==> config.mk <==
export PLATFORM = asap7
export DESIGN_NAME = mem_port_arbiter_flat
export DESIGN_NICKNAME = d
export VERILOG_FILES = /design/src/rtl/mem_port_arbiter_if.sv /design/src/rtl/mem_port_arbiter.sv /design/src/flat_wrapper.sv
export SDC_FILE = /design/constraint.sdc
export NUM_CORES = 1
export LEC_CHECK = 0
export ABC_AREA = 1
export BUFFER_PORTS_ARGS = -buffer_cell BUFx2_ASAP7_75t_R
export CAP_MARGIN = 30
export CORE_MARGIN = 1
export CORE_UTILIZATION = 45
export CORNER = BC
export CTS_BUF_LIST = BUFx16f_ASAP7_75t_R
export CTS_CLUSTER_DIAMETER = 20
export DETAILED_ROUTE_END_ITERATION = 12
export PLACE_DENSITY = 0.87
export SETUP_SLACK_MARGIN = 15.0
export SLEW_MARGIN = 20
export SYNTH_ARGS = -nofsm -noshare
export SYNTH_HDL_FRONTEND = slang
export SYNTH_SLANG_ARGS = --single-unit
==> constraint.sdc <==
# times in ps, capacitances in fF
create_clock -name clk -period 520 [get_ports clk]
set_clock_uncertainty 5 [all_clocks]
set_input_delay 26 -clock clk [delete_from_list [all_inputs] [get_ports clk]]
set_output_delay 26 -clock clk [all_outputs]
set_load 2 [all_outputs]
==> src/rtl/mem_port_arbiter_if.sv <==
// Bundle of data-port, fetch-port and single-port RAM signals around the arbiter.
// slave = arbiter side; master = requesters plus RAM.
interface mem_port_arbiter_if;
    logic        d_req;
    logic        d_we;
    logic [8:0]  d_addr;
    logic [15:0] d_wdata;
    logic        d_gnt;
    logic        d_rvalid;
    logic [15:0] d_rdata;

    logic        f_req;
    logic [8:0]  f_addr;
    logic        f_gnt;
    logic        f_rvalid;
    logic [15:0] f_rdata;

    logic [8:0]  ram_addr;
    logic [15:0] ram_wdata;
    logic        ram_we;
    logic [15:0] ram_rdata;

    logic [15:0] f_stall_cnt;

    modport slave (
        input  d_req, d_we, d_addr, d_wdata, f_req, f_addr, ram_rdata,
        output d_gnt, d_rvalid, d_rdata, f_gnt, f_rvalid, f_rdata,
        output ram_addr, ram_wdata, ram_we, f_stall_cnt
    );

    modport master (
        output d_req, d_we, d_addr, d_wdata, f_req, f_addr, ram_rdata,
        input  d_gnt, d_rvalid, d_rdata, f_gnt, f_rvalid, f_rdata,
        input  ram_addr, ram_wdata, ram_we, f_stall_cnt
    );
endinterface

==> src/rtl/mem_port_arbiter.sv <==
// Data/fetch arbiter for one single-port sync-read RAM; combinational grant, read data 1 cycle later.
// No queueing: a denied requester holds its request; fetch is forced through after STARVE_LIMIT denials.
module mem_port_arbiter #(
    parameter int unsigned STARVE_LIMIT = 3
) (
    input  logic              clk,
    input  logic              rst,
    mem_port_arbiter_if.slave bus
);

    localparam logic [2:0] LIMIT = 3'(STARVE_LIMIT);

    typedef enum logic [1:0] {
        IDLE = 2'd0,
        RD_D = 2'd1,
        RD_F = 2'd2
    } rd_state_t;

    rd_state_t   state_q, state_d;
    logic [2:0]  starve_q, starve_d;
    logic [15:0] stall_q, stall_d;
    logic        d_win, f_win, f_denied;

    // Grants are gated by rst so requests seen during reset never reach the RAM.
    always_comb begin
        d_win = 1'b0;
        f_win = 1'b0;
        if (rst) begin
            if (bus.f_req && (!bus.d_req || starve_q >= LIMIT)) begin
                f_win = 1'b1;
            end else if (bus.d_req) begin
                d_win = 1'b1;
            end
        end
        f_denied = bus.f_req && !f_win;
    end

    always_comb begin
        starve_d = '0;
        if (f_denied && starve_q != 3'd7) begin
            starve_d = starve_q + 3'd1;
        end else if (f_denied) begin
            starve_d = starve_q;
        end
        stall_d = stall_q + {15'd0, f_denied};
    end

    always_comb begin
        bus.d_gnt     = d_win;
        bus.f_gnt     = f_win;
        bus.ram_we    = d_win && bus.d_we;
        bus.ram_addr  = '0;
        bus.ram_wdata = '0;
        if (d_win) begin
            bus.ram_addr  = bus.d_addr;
            bus.ram_wdata = bus.d_wdata;
        end else if (f_win) begin
            bus.ram_addr  = bus.f_addr;
        end
        bus.f_stall_cnt = stall_q;
    end

    always_ff @(posedge clk or negedge rst) begin
        if (!rst) begin
            state_q  <= IDLE;
            starve_q <= '0;
            stall_q  <= '0;
        end else begin
            state_q  <= state_d;
            starve_q <= starve_d;
            stall_q  <= stall_d;
        end
    end

    // Writes complete in the grant cycle, so only granted reads open a return slot.
    always_comb begin
        state_d = IDLE;
        if (d_win && !bus.d_we) begin
            state_d = RD_D;
        end else if (f_win) begin
            state_d = RD_F;
        end
    end

    always_comb begin
        bus.d_rvalid = 1'b0;
        bus.d_rdata  = '0;
        bus.f_rvalid = 1'b0;
        bus.f_rdata  = '0;
        case (state_q)
            RD_D: begin
                bus.d_rvalid = 1'b1;
                bus.d_rdata  = bus.ram_rdata;
            end
            RD_F: begin
                bus.f_rvalid = 1'b1;
                bus.f_rdata  = bus.ram_rdata;
            end
            default: ;
        endcase
    end

endmodule

==> src/flat_wrapper.sv <==
// flat-port wrapper written by rule: the top's interface ports become plain ports
module mem_port_arbiter_flat 
#(
    parameter int unsigned STARVE_LIMIT = 3
)
  (clk, rst, bus_d_req, bus_d_we, bus_d_addr, bus_d_wdata, bus_f_req, bus_f_addr, bus_ram_rdata, bus_d_gnt, bus_d_rvalid, bus_d_rdata, bus_f_gnt, bus_f_rvalid, bus_f_rdata, bus_ram_addr, bus_ram_wdata, bus_ram_we, bus_f_stall_cnt);
  mem_port_arbiter_if bus_i ();
  input  logic clk;
  input  logic rst;
  input wire logic [$bits(bus_i.d_req)-1:0] bus_d_req;
  input wire logic [$bits(bus_i.d_we)-1:0] bus_d_we;
  input wire logic [$bits(bus_i.d_addr)-1:0] bus_d_addr;
  input wire logic [$bits(bus_i.d_wdata)-1:0] bus_d_wdata;
  input wire logic [$bits(bus_i.f_req)-1:0] bus_f_req;
  input wire logic [$bits(bus_i.f_addr)-1:0] bus_f_addr;
  input wire logic [$bits(bus_i.ram_rdata)-1:0] bus_ram_rdata;
  output wire logic [$bits(bus_i.d_gnt)-1:0] bus_d_gnt;
  output wire logic [$bits(bus_i.d_rvalid)-1:0] bus_d_rvalid;
  output wire logic [$bits(bus_i.d_rdata)-1:0] bus_d_rdata;
  output wire logic [$bits(bus_i.f_gnt)-1:0] bus_f_gnt;
  output wire logic [$bits(bus_i.f_rvalid)-1:0] bus_f_rvalid;
  output wire logic [$bits(bus_i.f_rdata)-1:0] bus_f_rdata;
  output wire logic [$bits(bus_i.ram_addr)-1:0] bus_ram_addr;
  output wire logic [$bits(bus_i.ram_wdata)-1:0] bus_ram_wdata;
  output wire logic [$bits(bus_i.ram_we)-1:0] bus_ram_we;
  output wire logic [$bits(bus_i.f_stall_cnt)-1:0] bus_f_stall_cnt;
  assign bus_i.d_req = bus_d_req;
  assign bus_i.d_we = bus_d_we;
  assign bus_i.d_addr = bus_d_addr;
  assign bus_i.d_wdata = bus_d_wdata;
  assign bus_i.f_req = bus_f_req;
  assign bus_i.f_addr = bus_f_addr;
  assign bus_i.ram_rdata = bus_ram_rdata;
  assign bus_d_gnt = bus_i.d_gnt;
  assign bus_d_rvalid = bus_i.d_rvalid;
  assign bus_d_rdata = bus_i.d_rdata;
  assign bus_f_gnt = bus_i.f_gnt;
  assign bus_f_rvalid = bus_i.f_rvalid;
  assign bus_f_rdata = bus_i.f_rdata;
  assign bus_ram_addr = bus_i.ram_addr;
  assign bus_ram_wdata = bus_i.ram_wdata;
  assign bus_ram_we = bus_i.ram_we;
  assign bus_f_stall_cnt = bus_i.f_stall_cnt;
  mem_port_arbiter #(.STARVE_LIMIT(STARVE_LIMIT)) u_core (.clk(clk), .rst(rst), .bus(bus_i));
endmodule
; ---- Word level (Yosys, flattened, before mapping)
; Index checks and enable logic that the tools add are counted.
[word_totals]
output_inout_bits = 78
in_bits = 55
ff_bits = 21
[op_classes]
addsub = 2
reduce_logical = 9
muxes = 16
n_lt_le_gt_ge = 1
n_eq_ne = 4
[op_table]
columns = cell, n
row1 = $mux W16, 3
row2 = $mux W9, 2
row3 = $add A16 B1 Y16, 1
row4 = $mux W1, 7
row5 = $mux W3, 2
row6 = $logic_and A1 B1 Y1, 5
row7 = $mux W2, 2
row8 = $add A3 B1 Y3 const B, 1
row9 = $ge A3 B2 Y1 const B, 1
row10 = $logic_not A1 Y1, 3
row11 = $ne A3 B3 Y1 const B, 1
row12 = $eq A2 B1 Y1 const B, 1
row13 = $eq A2 B2 Y1 const B, 1
row14 = $ne A2 B2 Y1 const B, 1
row15 = $logic_or A1 B1 Y1, 1

; ---- Logic depth before layout (Yosys ltp)
; Gate-level depths: netlist of the first run.
[depth]
ltp_word = 9
ltp_mapped = 7
ltp_nobuf = 7

; ---- Worst setup path after synthesis of the first run
; Ideal clock, no wire load.
[synth_timing]
kind = flip-flop to flip-flop
startpoint = register u_core.starve_q[0]
endpoint = register u_core.stall_q[14], in the netlist u_core.bus.f_stall_cnt[14]
required_ps = 500.3
path_buffers = 0
setup_time_ps = 14.7
path_slack_ps = 325.6
path_stages_with_launch = 7
arrival_ps = 174.7
period_less_slack_ps = 194.4
cell_sequence = DFFASRHQNx1 OAI21x1 NOR2x1 OAI21x1 NOR3x2 NAND3x1 XOR2x2
[synth_between]
elab_chain_cells = 8
[synth_rtl]
columns = element, line
row1 = start: declaration, mem_port_arbiter.sv:20  ; logic [2:0] starve_q, starve_d;
row2 = start signal: assignment, mem_port_arbiter.sv:70  ; starve_q <= starve_d;
row3 = $ge A3 B2 Y1, mem_port_arbiter.sv:29  ; if (bus.f_req && (!bus.d_req || starve_q >= LIMIT)) begin
row4 = $logic_or A1 B1 Y1, mem_port_arbiter.sv:29
row5 = $logic_and A1 B1 Y1, mem_port_arbiter.sv:29
row6 = $mux W1, mem_port_arbiter.sv:29
row7 = $mux W1, mem_port_arbiter.sv:28  ; if (rst) begin
row8 = $logic_not A1 Y1, mem_port_arbiter.sv:35  ; f_denied = bus.f_req && !f_win;
row9 = $logic_and A1 B1 Y1, mem_port_arbiter.sv:35
row10 = $add A16 B1 Y16, mem_port_arbiter.sv:45  ; stall_d = stall_q + {15'd0, f_denied};
row11 = net u_core.stall_d[14], mem_port_arbiter.sv:21  ; logic [15:0] stall_q, stall_d;
row12 = end signal: assignment, mem_port_arbiter.sv:71  ; stall_q <= stall_d;
row13 = end: declaration, mem_port_arbiter.sv:21
; The timed path passes the listed nets, and every way through them passes these cells.
; A chain may end at the register's enable or synchronous reset.

; ---- Final worst setup path of the first run
[layout_timing]
startpoint = register u_core.starve_q[0]
endpoint = output port bus_ram_addr[0]
[layout_between]
elab_chain_cells = 7
word_cells_on_any_way = 9
[layout_rtl]
columns = element, line
row1 = $ge A3 B2 Y1 *, mem_port_arbiter.sv:29
row2 = $logic_or A1 B1 Y1 *, mem_port_arbiter.sv:29
row3 = $logic_and A1 B1 Y1 *, mem_port_arbiter.sv:29
row4 = $mux W1, mem_port_arbiter.sv:29
row5 = $mux W1, mem_port_arbiter.sv:28
row6 = $mux W9, mem_port_arbiter.sv:57  ; end else if (f_win) begin
row7 = $mux W9 *, mem_port_arbiter.sv:54  ; if (d_win) begin
row8 = end: declaration, flat_wrapper.sv:23  ; output wire logic [$bits(bus_i.ram_addr)-1:0] bus_ram_addr;
; Every way passes the cells marked *; elsewhere a longest branch is shown, timed or not.

==> flow_summary_export.csv, run 1 <==
group,metric,value,unit
power,p_leak,20.5,nW
grt,grt-ovfl-total,0,
critical_path,critPathTopFamily,"compound AO/OA/AOI/OAI gates",
power,powerDensity,7800,mW/mm2
hold_path,hold_path.class,"input port to asynchronous set/reset pin",
sta,final_hold_viol_count,0,
clock_network,postCtsHoldBufs,0,
placed_design,gp_congestion,0.574,
floorplan,start_util,47.4,%
sta,grt_setup_unrepaired,"no",
placed_design,post-place-ws,297,ps
route,drc,0,
cells_and_area,final_common_cell,"BUFx2",
route,avgViaCountPerCell,5.84,
critical_path,critPathMaxStageDelay,54,ps
grt,grt_max_degree,29,
floorplan,fp.dieH,9.04,um
clock_network,clock_sinks,21,
logic_synthesis,ys_warn_count,1,
sta,slew_headroom,64.3,%
sta,min_period_over_period,49.4,%
sta,maxSlewViolCount,0,
route,wirelength,660,um
clock_network,cts_setup_buffers,0,
route,vias,2149,
clock_network,cts_tree,"done",
critical_path,worst_setup_path_start_kind,"register",
cells_and_area,final_cell_mix,"BUFx2 (132), AND3x1 (38), INVx1 (24)",
cells_and_area,final_nets,374,
logic_synthesis,ys_ff_latch,21,
critical_path,crit_chain,"OAI21x1 -> OAI21x1 -> AND3x1 -> AO22x1 -> BUFx2",
clock_network,clockBufferDepth,2,
placed_design,placed_cells,364,
flow_run,drv_cap,0,
status,status,"finished, final reports clean",
cells_and_area,num-fill-cells,266,
placed_design,io_buffer_count,132,
critical_path,endpoint_kind,"output port",
floorplan,core_area,47.0,um2
sta,fin_ws,263,ps
critical_path,crit_type,"register to output port",
grt,first_global_vias,2110,
critical_path,worstPathMaxFanout,28,
route,post_drt_wl_per_cell,1.79,um
grt,grt_usage,9.75,%
floorplan,pin_count,133,
route,drt_first_pass_iters,2,
sta,period_needed,257,ps
logic_synthesis,syn_area_per_cell,0.130,um2
floorplan,rows,25,
clock_network,htreeDepth,1,
clock_network,insertion_delay,28,ps
route,ant_nets,0,
route,drt_iter0_drc,68,
logic_synthesis,yosysUniqueCellTypes,20,
floorplan,dieWidth,9.04,um
critical_path,crit_required,489,ps
cells_and_area,area_growth,55.2,%
logic_synthesis,syn-instance-count,171,
logic_synthesis,seq_area_frac_synth,35.7,%
sta,setup_viol,0,
critical_path,cpMostUsedCell,"OAI21x1",
floorplan,die_area,81.6,um2
critical_path,critical-path-slowest-cell,"DFFASRHQNx1",
logic_synthesis,netlist_area,22.3,um2
critical_path,critPathArrivalTime,226,ps
sta,worstMarginPinSlew,114,ps
clock_network,cts_resized,0,
critical_path,crit_buf_inv,1,
clock_network,cts_root_buf,"BUFx16f",
sta,fmax,3890,MHz
clock_network,clk_pin_slew,8,ps
sta,fin_setup_tns,0,ps
placed_design,hpwl,530,um
clock_network,cts_buffers,3,
cells_and_area,antenna_cells,0,
cells_and_area,fin_cells,368,
grt,grt_pass1_wl,988,um
cells_and_area,final_layout_size_suffix_gt1_share,54.7,%
power,ir_drop,2.24,mV
==> cell type report <==
| cell class | count | area (um2) | share of cell area, % |
|---|---|---|---|
| inverter | 23 | 1.01 | 2.91 |
| sequential | 21 | 7.96 | 23.0 |
| tie | 21 | 0.919 | 2.66 |
| timing repair buffer | 132 | 9.62 | 27.8 |
| tap | 50 | 1.46 | 4.22 |
| clock inverter | 1 | 0.0437 | 0.126 |
| multi-input combinational | 117 | 12.6 | 36.5 |
| clock buffer | 3 | 0.962 | 2.78 |
==> stage by stage <==
stage	hold slack (ps)	instance area, um2	util [%]	total power, mW
after global placement	32.4	33.6	71.4	0.192
final	2.89	34.6	73.6	0.270
after global routing	3.72	34.6	73.6	0.277
after CTS	2.82	34.6	73.6	0.270
after detailed placement	32.6	33.6	71.4	0.194
after floorplan	4.10	23.2	-	0.158
==> synthesized netlist by cell type <==
master	instances	area [um2]
INVx1	23	1.01
AO21x1	1	0.0875
XOR2x1	2	0.350
DFFASRHQNx1	21	7.96
AO22x1	9	1.18
AOI21x1	1	0.117
AND2x4	1	0.146
AND3x1	38	3.32
BUFx2	9	0.656
NOR2x1	11	0.962
NOR3x1	1	0.160
XOR2x2	12	1.92
NAND2x1	8	0.700
TIEHIx1	1	0.0437
NAND3x1	3	0.481
OAI21x1	3	0.350
NOR3x2	2	0.583
AND4x1	1	0.102
OA21x2	3	0.306
AND2x2	21	1.84
==> registers in the layout (all words and copies together), names as in the netlist <==
signal	count
u_core.bus.f_stall_cnt	16
u_core.starve_q	3
u_core.state_q	2
==> per-layer routing <==
layer / vias up / track usage [%] / wire (um)
M2: 1044 / 19.0 / 205
M4: 83 / 3.28 / 88
M1: 819 / - / -
M5: 0 / 7.03 / 70
M6: 0 / 0 / 0
M3: 203 / 18.8 / 296
M7: - / 0 / 0
==> worst reg2reg max path, stage by stage (launching register included) <==
cell	delay (ps)
DFFASRHQNx1	54
OAI21x1	22
NOR2x1	13
OAI21x1	32
NOR3x2	32
NAND3x1	18
XOR2x2	26
==> worst paths after layout <==
kind | from | to | slack [ps] | depth (start not counted)
hold / removal | rst | u_core.bus.f_stall_cnt[15] | 3 | 1
min in group clk | bus_d_we | u_core.state_q[0] | 8 | 3
max in group asynchronous | rst | u_core.starve_q[0] | 493 | 1
hold reg to reg | u_core.bus.f_stall_cnt[11] | u_core.bus.f_stall_cnt[11] | 41 | 1
setup / recovery | u_core.starve_q[0] | bus_ram_addr[0] | 263 | 5
setup reg to reg | u_core.starve_q[0] | u_core.bus.f_stall_cnt[14] | 305 | 6
==> where the power goes <==
part | internal (mW) | leakage, nW | total [mW] | switching, mW
clock network | 0.0531 | 0.995 | 0.0766 | 0.0235
registers | 0.0711 | 2.46 | 0.0867 | 0.0156
logic | 0.0522 | 17.0 | 0.107 | 0.0543
total | 0.176 | 20.5 | 0.270 | 0.0934
==> cells by family (layout without fill, tap and decap cells) <==
logic type / after synthesis / count (layout) / share of synthesized area, %
buffers and inverters: 32 / 159 / 7.46
and+or+nand+nor: 86 / 86 / 37.2
AOI/OAI and AO/OA: 17 / 17 / 9.16
xor gates and xnor gates: 14 / 14 / 10.2
other: 1 / 21 / 0.196
DFF: 21 / 21 / 35.7
No activity file was read; power rests on OpenSTA's default activity.
==> run 2: changes to the inputs <==
CORE_UTILIZATION = 42   (was 45)
PLACE_DENSITY = 0.82   (was 0.87)
clock period = 265 ps   (was 520 ps; I/O delays follow)
==> run 2 against run 1 <==
  * Count of clock-buffer cells in the layout stayed put
  * Clock power is 98% higher
  * Global-route usage is 1.1 points lower
  * Power is 97% higher
  * Critical path depth stayed put
  * First-iteration DRC count is 56% lower
  * Cell count is 2.2% higher
  * Register-to-register slack worse by 250 ps
  * Critical path type unchanged
  * Largest cell class unchanged
==> flow_summary_export.csv, run 2 (synthesized netlist as in run 1, its figures left out) <==
group,metric,value,unit
status,status,"finished, final reports clean",
route,drc,0,
floorplan,dieWidth,9.28,um
clock_network,clockBufferDepth,2,
route,drt_iter0_drc,30,
critical_path,critPathArrivalTime,219,ps
cells_and_area,final_cell_mix,"BUFx2 (135), AND3x1 (38), INVx1 (23)",
grt,first_global_vias,2063,
critical_path,crit_required,247,ps
clock_network,clock_sinks,21,
clock_network,cts_resized,0,
critical_path,endpoint_kind,"output port",
clock_network,cts_setup_buffers,0,
sta,worstMarginPinSlew,110,ps
floorplan,rows,26,
route,route.m3.wl,284,um
clock_network,cts_buffers,3,
cells_and_area,final_layout_size_suffix_gt1_share,55.9,%
hold_path,hold_path.class,"input port to asynchronous set/reset pin",
sta,setup_viol,0,
sta,min_period_over_period,89.5,%
sta,grt_setup_unrepaired,"no",
route,avgViaCountPerCell,5.72,
critical_path,worstPathMaxFanout,28,
critical_path,critPathTopFamily,"compound AO/OA/AOI/OAI gates",
sta,period_needed,237,ps
cells_and_area,largest_reg_flops,16,
critical_path,worstReg2RegEnd,"u_core.bus.f_stall_cnt[14]",
critical_path,rr_worst_depth,6,
floorplan,pin_count,133,
cells_and_area,antenna_cells,0,
sta,maxSlewViolCount,0,
route,wirelength,621,um
placed_design,io_buffer_count,132,
power,p_total,0.531,mW
route,post_drt_wl_per_cell,1.65,um
critical_path,cp.depth,5,
route,vias,2149,
placed_design,gp_congestion,0.579,
sta,slew_headroom,65.6,%
placed_design,hpwl,527,um
critical_path,startpoint,"u_core.starve_q[0]",
grt,grt_max_degree,29,
critical_path,rrSetupSlack,59,ps
floorplan,die_area,86.2,um2
clock_network,cts_tree,"done",
critical_path,crit_type,"register to output port",
floorplan,start_util,43.9,%
cells_and_area,final_nets,380,
grt,grt_pass1_wl,958,um
sta,final_hold_viol_count,0,
floorplan,core_area,50.8,um2
critical_path,cpMostUsedCell,"OAI21x1",
route,wl_m4,62,um
critical_path,crit_buf_inv,1,
clock_network,postCtsHoldBufs,3,
grt,grt_usage,8.62,%
critical_path,crit_path_end,"bus_ram_addr[4]",
critical_path,critical-path-slowest-cell,"DFFASRHQNx1",
flow_run,drv_cap,0,
placed_design,dpl_cell_area,33.9,um2
floorplan,fp.dieH,9.28,um
cells_and_area,post-route-util,69.2,%
cells_and_area,final_cell_area,35.1,um2
clock_network,insertion_delay,28,ps
sta,fmax,4220,MHz
critical_path,crit_chain,"OAI21x1 -> OAI21x1 -> AND3x1 -> AO22x1 -> BUFx2",
route,drt-m2-wl,204,um
route,drt_first_pass_iters,2,
critical_path,worst_setup_path_start_kind,"register",
critical_path,r2r_start,"u_core.starve_q[0]",
cells_and_area,area_growth,57.7,%
power,ir_drop,4.73,mV
grt,grt-ovfl-total,0,
clock_network,clk_pin_slew,8,ps
clock_network,htreeDepth,1,
clock_network,cts_root_buf,"BUFx16f",
cells_and_area,final_common_cell,"BUFx2",
critical_path,critPathMaxStageDelay,53,ps
sta,fin_setup_tns,0,ps
route,ant_nets,0,
power,powerDensity,15100,mW/mm2
power,p_leak,20.9,nW
sta,whs,0.850,ps
==> run 2: cell count changes in the layout (fill, tap and decap cells not counted) <==
cell,before,now
BUFx2,132,135
BUFx3,0,3
INVx1,24,23
INVx2,0,1
==> run 2: layout make-up <==
type	count	area, um2
clock buffer	3	0.962
clock inverter	1	0.0583
timing repair buffer	138	10.1
inverter	23	1.01
fill	301	15.7
tie	21	0.919
sequential	21	7.96
multi-input combinational	117	12.6
tap	52	1.52
==> run 2: power by group <==
part / internal, mW / switching (mW) / leakage [nW]
logic: 0.104 / 0.107 / 17.5
registers: 0.139 / 0.0279 / 2.46
clock network: 0.105 / 0.0471 / 1.01
==> run 2: worst min path at each step <==
| stage | slack (ps) | from | to | cells after the start |
|---|---|---|---|---|
| after floorplan | -9 | rst | u_core.bus.f_stall_cnt[0] | 0 |
| after global placement | 7 | rst | u_core.starve_q[1] | 1 |
| after detailed placement | 8 | rst | u_core.starve_q[0] | 1 |
| after CTS | 0.5 | rst | u_core.starve_q[0] | 3 |
| after global routing | 1 | rst | u_core.starve_q[0] | 3 |
| final | 0.9 | rst | u_core.starve_q[0] | 3 |
==> run 2: stage by stage <==
stage,worst slack (ps),instances
6_report,27.8,376
5_1_grt,19.4,376
4_1_cts,27.8,376
3_5_place_dp,58.6,369
3_3_place_gp,61.3,369
2_1_floorplan,70.6,191
==> run 2: layer usage <==
metal / global-route usage [%] / vias up
M1: - / 830
M2: 16.8 / 1043
M3: 16.2 / 175
M4: 3.54 / 97
M5: 6.07 / 2
M6: 0 / 2
M7: 0 / -
==> run 2: worst reg2reg max path: stages (launching register included) <==
cell         delay (ps)
DFFASRHQNx1          53
OAI21x1              20
NOR2x1               12
OAI21x1              30
NOR3x2               29
NAND3x1              18
XOR2x2               26
